===== config.mk =====
export PLATFORM = ihp-sg13g2
export DESIGN_NAME = mem_stage_ctrl
export DESIGN_NICKNAME = d
export VERILOG_FILES = /design/src/rtl/mem_stage_ctrl.sv
export SDC_FILE = /design/constraint.sdc
export NUM_CORES = 1
export LEC_CHECK = 0
export ABC_AREA = 1
export ABC_CLOCK_PERIOD_IN_PS = 2100
export BUFFER_PORTS_ARGS = -buffer_cell sg13g2_buf_2
export CAP_MARGIN = 20
export CORE_MARGIN = 20
export CORE_UTILIZATION = 46
export DETAILED_ROUTE_END_ITERATION = 8
export GPL_ROUTABILITY_DRIVEN = 0
export HOLD_SLACK_MARGIN = 0.08
export PLACE_DENSITY = 0.88
export SYNTH_ARGS = -nofsm -noshare
export SYNTH_HDL_FRONTEND = slang
export SYNTH_SLANG_ARGS = --single-unit
export TNS_END_PERCENT = 1

===== constraint.sdc =====
create_clock -name clk -period 2.1 [get_ports clk]
set_input_delay 0.42 -clock clk [delete_from_list [all_inputs] [get_ports clk]]
set_output_delay 0.42 -clock clk [all_outputs]
set_load 0.03 [all_outputs]

===== src/rtl/mem_stage_ctrl.sv =====
// mem_stage_ctrl: MEM-stage sequencer driving a variable-latency data memory port.
module mem_stage_ctrl #(
    parameter int WIDTH   = 32,
    parameter int TIMEOUT = 15
) (
    input  logic             clk,
    input  logic             reset,
    input  logic             MemWriteM,
    input  logic             MemtoRegM,
    input  logic             FlushM,
    input  logic [WIDTH-1:0] ALUResultM,
    input  logic [WIDTH-1:0] WriteDataM,
    input  logic             mem_ready,
    input  logic [WIDTH-1:0] mem_rdata,
    input  logic             err_clr,
    output logic             StallM,
    output logic             mem_req,
    output logic             mem_we,
    output logic [WIDTH-1:0] mem_addr,
    output logic [WIDTH-1:0] mem_wdata,
    output logic [WIDTH-1:0] ReadDataW,
    output logic             MemDoneW,
    output logic             mem_err
);
    localparam int CW = $clog2(TIMEOUT + 1);
    typedef enum logic [1:0] {IDLE, ACCESS, DONE} state_t;
    state_t        state;
    logic [CW-1:0] cnt;
    logic          memop, is_load, misaligned, start, timeout, err_set;
    assign memop      = MemWriteM | MemtoRegM;
    assign is_load    = MemtoRegM & ~MemWriteM;
    assign misaligned = |ALUResultM[1:0];
    assign start      = (state == IDLE) & memop & ~FlushM;
    assign timeout    = (state == ACCESS) & ~mem_ready & (cnt == CW'(TIMEOUT - 1));
    assign err_set    = (start & misaligned) | timeout;
    assign StallM     = start | (state == ACCESS);
    assign mem_req    = state == ACCESS;
    assign mem_we     = mem_req & MemWriteM;
    assign mem_addr   = mem_req ? ALUResultM : '0;
    assign mem_wdata  = mem_req ? WriteDataM : '0;
    // Set dominates clear so a same-cycle error is never lost.
    always_ff @(posedge clk or negedge reset) begin
        if (!reset) begin
            state     <= IDLE;
            cnt       <= '0;
            ReadDataW <= '0;
            mem_err   <= 1'b0;
            MemDoneW  <= 1'b0;
        end else begin
            mem_err  <= err_set | (mem_err & ~err_clr);
            MemDoneW <= 1'b0;
            case (state)
                IDLE: if (start) begin
                    state    <= misaligned ? DONE : ACCESS;
                    MemDoneW <= misaligned;
                end
                ACCESS: begin
                    cnt <= cnt + 1'b1;
                    if (mem_ready | timeout) begin
                        state    <= DONE;
                        MemDoneW <= 1'b1;
                        if (is_load) ReadDataW <= mem_ready ? mem_rdata : '0;
                    end
                end
                DONE: begin
                    state <= IDLE;
                    cnt   <= '0;
                end
                default: state <= IDLE;
            endcase
        end
    end
endmodule


* After elaboration in Yosys (flattened, before gate mapping) *
Cells that the tools add are included.

cells by class
  add/subtract/negate cells = 1
  equal/unequal tests = 5
  multiplexer cells = 11
  bitwise operators = 17
  reduce and logical (&&, ||, !) cells = 5

operator list
  kind                                                              count
  32-bit 2-to-1 mux                                                 3
  1-bit bitwise AND                                                 8
  4-bit one-hot mux with 2 select lines                             1
  2-bit 2-to-1 mux                                                  3
  1-bit bitwise OR                                                  5
  4-bit by 1-bit adder with 4-bit output (second input constant)    1
  4-bit == test (second input constant)                             1
  1-bit NOT                                                         4
  2-bit one-hot mux with 2 select lines                             1
  3-bit AND reduction                                               1
  2-bit by 1-bit == test with 1-bit output (second input constant)  1
  2-bit == test (second input constant)                             1
  2-bit zero test                                                   1
  1-bit 2-to-1 mux                                                  2
  2-bit by 1-bit != test with 1-bit output (second input constant)  1
  2-bit != test (second input constant)                             1
  1-bit one-hot mux with 2 select lines                             1
  2-bit AND reduction                                               1
  2-bit nonzero test                                                1
  2-bit OR reduction                                                1

storage, ports and cells
  flip-flop bits (word level) = 40
  input bits = 103
  output and inout port bits = 101

* Longest topological paths before layout *
Gate-level depths: netlist (run 1).

  word-level depth = 6
  depth in mapped cells = 10
  gate-level depth less buffers = 8

* Least setup slack after synthesis (run 1) *
Ideal clock, no wire load.

  path type = reg-to-output
  start point = reg state[1]
  end point = out mem_wdata[10]
  arrival time = 0.795 ns
  required time = 1.680 ns
  slack = 0.885 ns
  cell stages (with the launch flop) = 6
  buffers on the path = 2
  path through = dfrbpq_1 inv_1 nand2_2 buf_1 buf_1 nor2b_1

between the ends
  cells in the longest elaborated chain, start to end = 2

ends and longest elaborated chain
  what                                      line  RTL
  start: declaration                        27    state_t state;
  start signal: assignment                  54    state <= misaligned ? DONE : ACCESS;
  2-bit by 1-bit == test with 1-bit output  37    assign mem_req = state == ACCESS;
  32-bit 2-to-1 mux                         40    assign mem_wdata = mem_req ? WriteDataM : '0;
  end: declaration                          20    output logic [WIDTH-1:0] mem_wdata,

Every way passes these cells.

* Final worst setup path (run 1) *
  start point = reg state[1]
  end point = out mem_addr[21]

between the ends
  cells in the longest elaborated chain, start to end = 2

ends and longest elaborated chain
  what                                      line  RTL
  2-bit by 1-bit == test with 1-bit output  37
  32-bit 2-to-1 mux                         39    assign mem_addr = mem_req ? ALUResultM : '0;
  end: declaration                          19    output logic [WIDTH-1:0] mem_addr,

Every way passes these cells.

==> results of run 1 <==
## cells in the final DEF (no fill, tap or decap), drive strengths merged
cell type  Yosys  layout
inv           38      38
nand4         32      32
or2            1       1
nor2b         66      66
nor3           1       1
a21oi          2       2
nand3          5       5
nand2b         1       1
o21ai          4       4
dfrbpq        40      40
nand2        111     111
a22oi          1       1
nor2           7       7
buf           26     250
## sequential cells by signal, summed over array words and instances, names as in the netlist
signal / cells
mem_err: 1
ReadDataW: 32
cnt: 4
MemDoneW: 1
state: 2
## worst max-delay path by stage
| stage | startpoint | end |
|---|---|---|
| 6_report | state[1] | mem_addr[21] |
| 4_1_cts | state[1] | mem_addr[21] |
| 3_5_place_dp | mem_ready | ReadDataW[20] |
| 5_1_grt | state[1] | mem_addr[21] |
| 2_1_floorplan | state[1] | mem_wdata[10] |
| 3_3_place_gp | mem_ready | ReadDataW[26] |
## final cells by class
type,count,area (sq um)
clock buffers,9,130.6
fillers,440,2388
inverters,38,206.8
multi-input cells,231,1949
flip-flops and latches,40,1960
repair buffers,241,2119
## routing by layer
layer / vias to the layer above / global-route usage, % / routed length [um] / part of all wire [%]
Metal1: 1513 / - / - / -
Metal5: - / 0 / 0 / 0
Metal2: 1203 / 24.82 / 7241 / 53
Metal4: 0 / 0 / 312 / 2.3
Metal3: 68 / 15.24 / 6161 / 45
## cell families (layout without fill, tap and decap cells)
kind of cell / count (synthesis) / after routing
AND/OR/NAND/NOR: 224 / 224
buffers and inverters: 64 / 288
flip-flops: 40 / 40
AO/OA/AOI/OAI: 7 / 7
## tightest hold or removal path: cells and delay by family (launching register included)
family	cells	cell delay [ns]
flops	1	0.18
simple gates	2	0.08
## through the flow
stage | hold slack (ns) | instances | worst slack, ns | util, %
floorplan | 0.2714 | 335 | 0.8853 | -
global placement | 0.2732 | 550 | 0.6110 | 71.23
detailed placement | 0.2772 | 550 | 0.5694 | 71.23
CTS | 0.2897 | 559 | 0.3224 | 72.72
global route | 0.3063 | 559 | 0.1741 | 72.72
finish | 0.2895 | 559 | 0.3276 | 72.72
## where the power goes
group	internal, mW	switching (mW)	total, mW
clock	0.157	0.157	0.314
combinational	0.236	0.381	0.618
sequential	1.22	0.0525	1.27
==> metrics.txt, run 1 <==
vias per cell=4.980; GRT Total Usage=9.722%; TAP cells=0; crit share post-route=between 80 and 90%; status=finished, final reports clean; Area contributors post-synth=dfrbpq_1 45%, nand2_1 18%, nor2b_1 14%; Worst-path clk slew=0.04 ns; Num CTS Buffers=9; DRT iter0 DRCs=178; # resized after CTS=0; clk sinks=40; PortBufs=203; Simple-Gate Fraction of Synth Area=between 40% and 50%; max_slew headroom=roughly nine tenths; DRC=0; synth-to-layout area growth=46.78%; Worst-Skew Late Latency=0.22 ns; ratio of cells with drive above 1 in the final layout=38.46%; final hold viol count=0; dominant cell type by area after synthesis=dfrbpq_1; Register-to-Register Path Depth=8; initial antenna violation count=0; Crit Path Max Fanout=8; routed wire length per instance=between 20 and 25 um; Initial Utilization=49.54%; hold path cells=2; Die Area=about 19,000 sq um; Clock Tree Buf Depth=2; PwrDens=between 300 and 400 nW/um^2; cell mode on critical path=buf_1; total grt overflow=0; Max stage delay on crit path=between 0.15 and 0.2 ns; number of max-cap violations=0; top cells by count, synth=109 x nand2_1, 66 x nor2b_1, 40 x dfrbpq_1; chip height=between 100 and 150 um; Hold EP=ReadDataW[6]; post-CTS setup buffers=0; most frequent cell after synthesis=nand2_1; Yosys cell types=17; post-synthesis compound-gate area fraction=1.505%; clk root buf=buf_4; Crit-path slowest cell=dfrbpq_1; r2r setup slk=0.66 ns; Worst Setup Path Type=flip-flop to output pin; total power=2.203 mW; die width=about 140 um; Mapped Area=4336 sq um; Leakage=190.6 nW; DP HPWL=~12 mm; Ys Warns=1; Core ar.=8753 sq um; Worst Hold Class=flip-flop to flip-flop; Sum Neg Setup Slack=0 ns; Worst R2R Start=state[1]; Gate Count Post-Synth=335; first-pass detailed-route iteration total=4; Critical Path AT=between 1 and 1.5 ns; RSZ-0062 raised after global routing=false; Final min period=1.772 ns; final wirelength=~14 mm; Critical Path Source Type=flip-flop; CTS tree=built; antenna cells=0; worst path required time=1.68 ns; min-delay src=ReadDataW[6]; Final Setup Violations=0; largest net degree at the start of global routing=9; Final Skew=0.004796 ns; std cell rows=24; CP delay by family, top=buffers and inverters; largest family of logic cells by synthesized area=simple AND/OR/NAND/NOR gates; syn nets=438; post-route cell area=between 6000 and 7000 sq um; top_reg_cell synth=dfrbpq_1; post-synthesis xor/xnor area fraction=0%; # hold bufs at CTS=0; vias in the first global route=2,790; final max-slew violation count=0; fin nets=664; top cell type's share of synthesized area=45.19%; WP depth=8; max frequency=0.5642 GHz; Buffers & Inverters on Critical Path=6; sequential area share after synthesis=45.19%; Detail Route Antenna Nets=0; post-synthesis register bit count=40; mux share of post-synthesis cell area=0%; first-pass GRT wire length=approximately 20 mm; H-Tree Depth=3; total number of vias=2,784; reg2reg end=ReadDataW[9]; CP Capture Type=output pin; placed instance area=6234 sq um; syn_area_per_cell=12.94 sq um; Tightest Pin Transition=0.2767 ns; VDD IR max=3.985 mV; io pins=204; crit path cell chain=inv_1 > nand2_2 > buf_1 > buf_2 > buf_1 > buf_1 > nor2b_1 > buf_2; pins over their fanout limit=0
Power figures use the tool's default switching activity.
==> inputs of run 2 (changes only) <==
Settings changed: ABC_CLOCK_PERIOD_IN_PS 2100 to 1690, CORE_UTILIZATION 46 to 43, PLACE_DENSITY 0.88 to 0.83.
Clock period 2.1 ns to 1.69 ns, I/O delays scaled along.
==> run 2 against run 1 <==
Against the previous run:
- first-iteration DRC count fell by 30%
- non-clock buffer count rose by 6
- critical path depth fell by 1
- critical path type unchanged
- largest cell class unchanged
==> metrics.txt, run 2 (synthesis results as in run 1) <==
status=finished, final reports clean (unchanged); DP HPWL=12.44 mm (was 12.02 mm); vias in the first global route=2,742 (was 2,790); reg2reg end=ReadDataW[8] (was ReadDataW[9]); Clock Tree Buf Depth=2 (unchanged); Pint=2.006 mW (was 1.613 mW); GRT Total Usage=9.624% (was 9.722%); Worst-Skew Late Latency=0.22 ns (about the same); max_slew headroom=91.01% (was 88.96%); Leakage=226.7 nW (was 190.6 nW); Worst setup startpoint=state[1] (unchanged); ratio of cells with drive above 1 in the final layout=38.58% (was 38.46%); Final min period=1.555 ns; Core Util, Final=67.98% (was 72.72%); post-CTS setup buffers=0 (unchanged); io pins=204 (unchanged); Non-Filler Instances=565 (was 559); Gate power share=28.1% (was 28.0%); Worst-path clk slew=0.04 ns (about the same); Final Skew=0.002733 ns (was 0.004796 ns); CTS tree=built (unchanged); Num CTS Buffers=9 (unchanged); worst hold slack=0.2888 ns (was 0.2895 ns); Worst Hold Class=flip-flop to flip-flop (unchanged); Crit Path Max Fanout=8 (unchanged); TAP cells=0 (unchanged); first-pass GRT wire length=20.29 mm (was 20.07 mm); fin nets=670 (was 664); Critical Path AT=1.22 ns (was 1.35 ns); max frequency=0.6430 GHz; # hold bufs at CTS=0 (unchanged); antenna cells=0 (unchanged); Register-to-Register Path Depth=10 (was 8); setup ws final=0.1347 ns (was 0.3276 ns); Initial Utilization=45.96% (was 49.54%); largest net degree at the start of global routing=9 (unchanged); commonest non-fill, non-tap cell in the layout=buf_2 (unchanged); DRC=0 (unchanged); vias per cell=4.901 (was 4.980); PwrDens=428.4 nW/um^2 (was 346.1 nW/um^2); Tightest Pin Transition=0.2253 ns (was 0.2767 ns); DRT iter0 DRCs=124 (was 178); Core ar.=9435 sq um (was 8753 sq um); total power=2.748 mW (was 2.203 mW); final hold viol count=0 (unchanged); CP endpoint=mem_wdata[13] (was mem_addr[21]); total grt overflow=0 (unchanged); Detail Route Antenna Nets=0 (unchanged); Top Registers=ReadDataW x32, cnt x4, state x2 (unchanged); clk root buf=buf_4 (unchanged); most frequent cells in the layout=207 x buf_2, 109 x nand2_1, 66 x nor2b_1 (was 204 x buf_2, 109 x nand2_1, 66 x nor2b_1); die width=140.4 um (was 137.1 um); Final Setup Violations=0 (unchanged); most flop-heavy register=ReadDataW (unchanged); H-Tree Depth=3 (unchanged); Sw Pwr=741.7 uW (was 590.3 uW); PortBufs=203 (unchanged); Die Area=19,720 sq um (was 18,790 sq um); Sw Ratio=26.99% (was 26.80%); synth-to-layout area growth=47.91% (was 46.78%); sequential share of power=57.4% (was 57.7%); placed instance area=6281 sq um (was 6234 sq um); Sum Neg Setup Slack=0 ns (unchanged); worst path required time=1.35 ns (was 1.68 ns); crit share post-route=92.03%; pins over their fanout limit=0 (unchanged); post-route cell area=6414 sq um (was 6365 sq um); Place WS=0.2316 ns (was 0.5694 ns); r2r setup slk=0.35 ns (was 0.66 ns); std cell rows=25 (was 24); final wirelength=14.08 mm (was 13.72 mm); placed insts=556 (was 550); Critical Path Source Type=flip-flop (unchanged); Worst R2R Start=state[1] (unchanged); clock share of power=14.5% (was 14.2%); clk sinks=40 (unchanged); routed wire length per instance=24.92 um (was 24.53 um); chip height=140.4 um (was 137.1 um); total number of vias=2,769 (was 2,784); initial antenna violation count=0 (unchanged); RSZ-0062 raised after global routing=false (unchanged); first-pass detailed-route iteration total=4 (unchanged); VDD IR max=6.672 mV (was 3.985 mV); number of max-cap violations=0 (unchanged); final max-slew violation count=0 (unchanged); CP Capture Type=output pin (unchanged); Worst Setup Path Type=flip-flop to output pin (unchanged); number of flip-flops in the largest register=32 (unchanged)
==> run 2: changes by cell type in the layout (fill, tap and decap cells not counted), sizes merged <==
cell	change
buf	+6
==> run 2: final cells by class <==
type	instances	area, sq um
timing repair buffer	247	2168
inverter	38	206.8
sequential	40	1960
clock buffer	9	130.6
fill	509	3021
multi-input combinational	231	1949
==> run 2: worst max-delay path, cell delays in order (launching register included) <==
cell,delay (ns)
dfrbpq_1,0.18
inv_1,0.05
nand2_2,0.10
buf_2,0.14
buf_1,0.14
buf_1,0.17
nor2b_1,0.08
buf_2,0.13
==> run 2: timing repair <==
action                                 4_1_cts  5_1_grt
endpoints found under the hold margin        0        0
resized for setup                            0        1
setup endpoints to repair                    0        9
==> run 2: worst min path at each step <==
stage / slack (ns) / endpoint / cells past startpoint / startpoint
final: 0.29 / ReadDataW[25] / 2 / ReadDataW[25]
after global routing: 0.30 / ReadDataW[7] / 2 / ReadDataW[7]
after CTS: 0.29 / ReadDataW[2] / 2 / ReadDataW[2]
after detailed placement: 0.28 / ReadDataW[2] / 2 / ReadDataW[2]
after global placement: 0.28 / ReadDataW[31] / 2 / ReadDataW[31]
after floorplan: 0.27 / cnt[3] / 2 / cnt[3]
==> run 2: power groups by stage <==
| stage | sequential, mW | combinational [mW] | clock (mW) |
|---|---|---|---|
| 2_1_floorplan | 1.72 | 0.303 | 0 |
| 3_3_place_gp | 1.59 | 0.759 | 0 |
| 3_5_place_dp | 1.59 | 0.776 | 0 |
| 4_1_cts | 1.58 | 0.777 | 0.409 |
| 5_1_grt | 1.59 | 0.828 | 0.444 |
| 6_report | 1.58 | 0.771 | 0.399 |
==> run 2: metal layers <==
layer   track usage [%]  wire length (um)  vias to the layer above
Metal2            24.20              7317                     1191
Metal5                0                 0                        -
Metal3            15.21              6465                       50
Metal1                -                 -                     1528
Metal4           0.2139               294                        0
==> inputs of run 3 (changes only) <==
Settings changed: ABC_CLOCK_PERIOD_IN_PS 1690 to 1500, PLACE_DENSITY 0.83 to 0.82, RECOVER_POWER from default to 50.
Clock period 1.69 ns to 1.5 ns, I/O delays scaled along.
==> run 3 against run 2 <==
Against the previous run:
- core utilization shrank 0.73 points
- first-iteration DRC count grew 27%
- via count up 2.3%
- register-to-register slack got worse by 0.11 ns
- clock-buffer cell count is the same
- final cell count down 0.18%
- worst hold slack about the same
- clock skew increased by 0.0020 ns
- critical path depth stayed put
- combinational power grew 8.3%
- power grew 11%
- routed wire length shrank 0.36%
- largest power group unchanged
==> metrics.txt, run 3 (synthesis results as in run 1) <==
status=finished, final reports clean (unchanged); Metal4 Wirelength=294 um (unchanged); CP delay by family, top=buffers and inverters (unchanged); DRT iter0 DRCs=158 (was 124); antenna cells=0 (unchanged); reg2reg end=ReadDataW[4] (was ReadDataW[8]); clk root buf=buf_4 (unchanged); most frequent cells in the layout=173 x buf_2, 109 x nand2_1, 73 x buf_1 (was 207 x buf_2, 109 x nand2_1, 66 x nor2b_1); Final Setup Violations=0 (unchanged); final hold viol count=0 (unchanged); io pins=204 (unchanged); worst hold slack=0.2885 ns (was 0.2888 ns); initial antenna violation count=0 (unchanged); Final Skew=0.004699 ns (was 0.002733 ns); Leakage=224.8 nW (was 226.7 nW); final max-slew violation count=0 (unchanged); Top Registers=ReadDataW x32, cnt x4, state x2 (unchanged); vias per cell=5.025 (was 4.901); Sum Neg Setup Slack=0 ns (unchanged); first-pass detailed-route iteration total=4 (unchanged); placed insts=552 (was 556); setup ws final=0.08004 ns (was 0.1347 ns); total grt overflow=0 (unchanged); H-Tree Depth=3 (unchanged); pins over their fanout limit=0 (unchanged); total power=3.055 mW (was 2.748 mW); commonest non-fill, non-tap cell in the layout=buf_2 (unchanged); placed instance area=6249 sq um (was 6281 sq um); CTS tree=built (unchanged); Die Area=19,720 sq um (unchanged); Detail Route Antenna Nets=0 (unchanged); number of max-cap violations=0 (unchanged); TAP cells=0 (unchanged); number of flip-flops in the largest register=32 (unchanged); synth-to-layout area growth=46.32% (was 47.91%); max_slew headroom=90.20% (was 91.01%); Hold EP=ReadDataW[21] (was ReadDataW[25]); min-delay src=ReadDataW[21] (was ReadDataW[25]); Worst-Skew Late Latency=0.22 ns (about the same); Non-Filler Instances=564 (was 565); PortBufs=203 (unchanged); fin nets=669 (was 670); Max stage delay on crit path=0.18 ns (about the same); Core Util, Final=67.25% (was 67.98%); DP HPWL=12.20 mm (was 12.44 mm); std cell rows=25 (unchanged); fillers=538 (was 509); worst path required time=1.20 ns (was 1.35 ns); Buffers & Inverters on Critical Path=5 (unchanged); vias in the first global route=2,864 (was 2,742); GRT Total Usage=9.742% (was 9.624%); die width=140.4 um (unchanged); Core ar.=9435 sq um (unchanged); hold path cells=2 (unchanged); final wirelength=14.03 mm (was 14.08 mm); Register-to-Register Path Depth=10 (unchanged); PwrDens=481.4 nW/um^2 (was 428.4 nW/um^2); Worst-path clk slew=0.04 ns (about the same); Initial Utilization=45.96% (unchanged); Critical Path Source Type=flip-flop (unchanged); VDD IR max=4.303 mV (was 6.672 mV); chip height=140.4 um (unchanged); Final min period=between 1 and 1.5 ns; Place WS=0.1413 ns (was 0.2316 ns); Crit Path Max Fanout=8 (unchanged); Critical Path AT=1.12 ns (was 1.22 ns); r2r setup slk=0.24 ns (was 0.35 ns); Metal2 Wirelength=7.499 mm (was 7.317 mm); Clock Tree Buf Depth=2 (unchanged); routed wire length per instance=24.87 um (was 24.92 um); Num CTS Buffers=9 (unchanged); Worst Hold Class=flip-flop to flip-flop (unchanged); CP Capture Type=output pin (unchanged); Crit-path slowest cell=dfrbpq_1 (unchanged); largest net degree at the start of global routing=9 (unchanged); Worst R2R Start=state[1] (unchanged); most flop-heavy register=ReadDataW (unchanged); crit share post-route=a little over nine tenths; ratio of cells with drive above 1 in the final layout=32.62% (was 38.58%); total number of vias=2,834 (was 2,769); crit path cell chain=inv_1 > nand2_2 > buf_2 > buf_1 > buf_1 > nor2b_1 > buf_2 (unchanged); clk sinks=40 (unchanged); routed wire length on Metal3=6.232 mm (was 6.465 mm); first-pass GRT wire length=20.80 mm (was 20.29 mm); # hold bufs at CTS=0 (unchanged); Tightest Pin Transition=0.2458 ns (was 0.2253 ns); Worst Setup Path Type=flip-flop to output pin (unchanged); max frequency=0.7042 GHz; post-route cell area=6345 sq um (was 6414 sq um); DRC=0 (unchanged)
==> run 3: worst max path at each step <==
stage                          from            end  cells past startpoint
after floorplan            state[1]  mem_wdata[10]                      5
after global placement     state[1]   mem_addr[24]                      7
after detailed placement  mem_ready  ReadDataW[27]                      8
after CTS                  state[1]   mem_addr[28]                      7
after global routing       state[1]   mem_addr[27]                      7
final                      state[1]  mem_wdata[25]                      7
==> run 3: timing repair <==
action | 4_1_cts | 5_1_grt
setup buffers | 0 | 3
setup endpoints to repair | 11 | 15
gates resized for setup | 1 | 2
==> run 3: layer usage <==
metal | part of all wire [%] | up-vias | track usage [%]
Metal5 | 0 | - | 0
Metal4 | 2.1 | 0 | 0.04754
Metal3 | 44 | 70 | 15.27
Metal2 | 53 | 1243 | 24.84
Metal1 | - | 1521 | -
==> run 3: area by class of cell <==
class	count	area, sq um	area share [%]
repair buffers	246	2099	33.09
flip-flops and latches	40	1960	30.88
multi-input cells	231	1949	30.71
inverters	38	206.8	3.260
clock buffers	9	130.6	2.059
==> run 3: tightest hold or removal path, delay by kind of cell, from the launching register on <==
kind / cells / cell delay, ns
simple gates: 2 / 0.08
flops: 1 / 0.18
==> run 3: report_power, final <==
part	switching [mW]	total [mW]	internal, mW
combinational	0.532	0.835	0.302
clock	0.225	0.445	0.220
sequential	0.0686	1.78	1.71
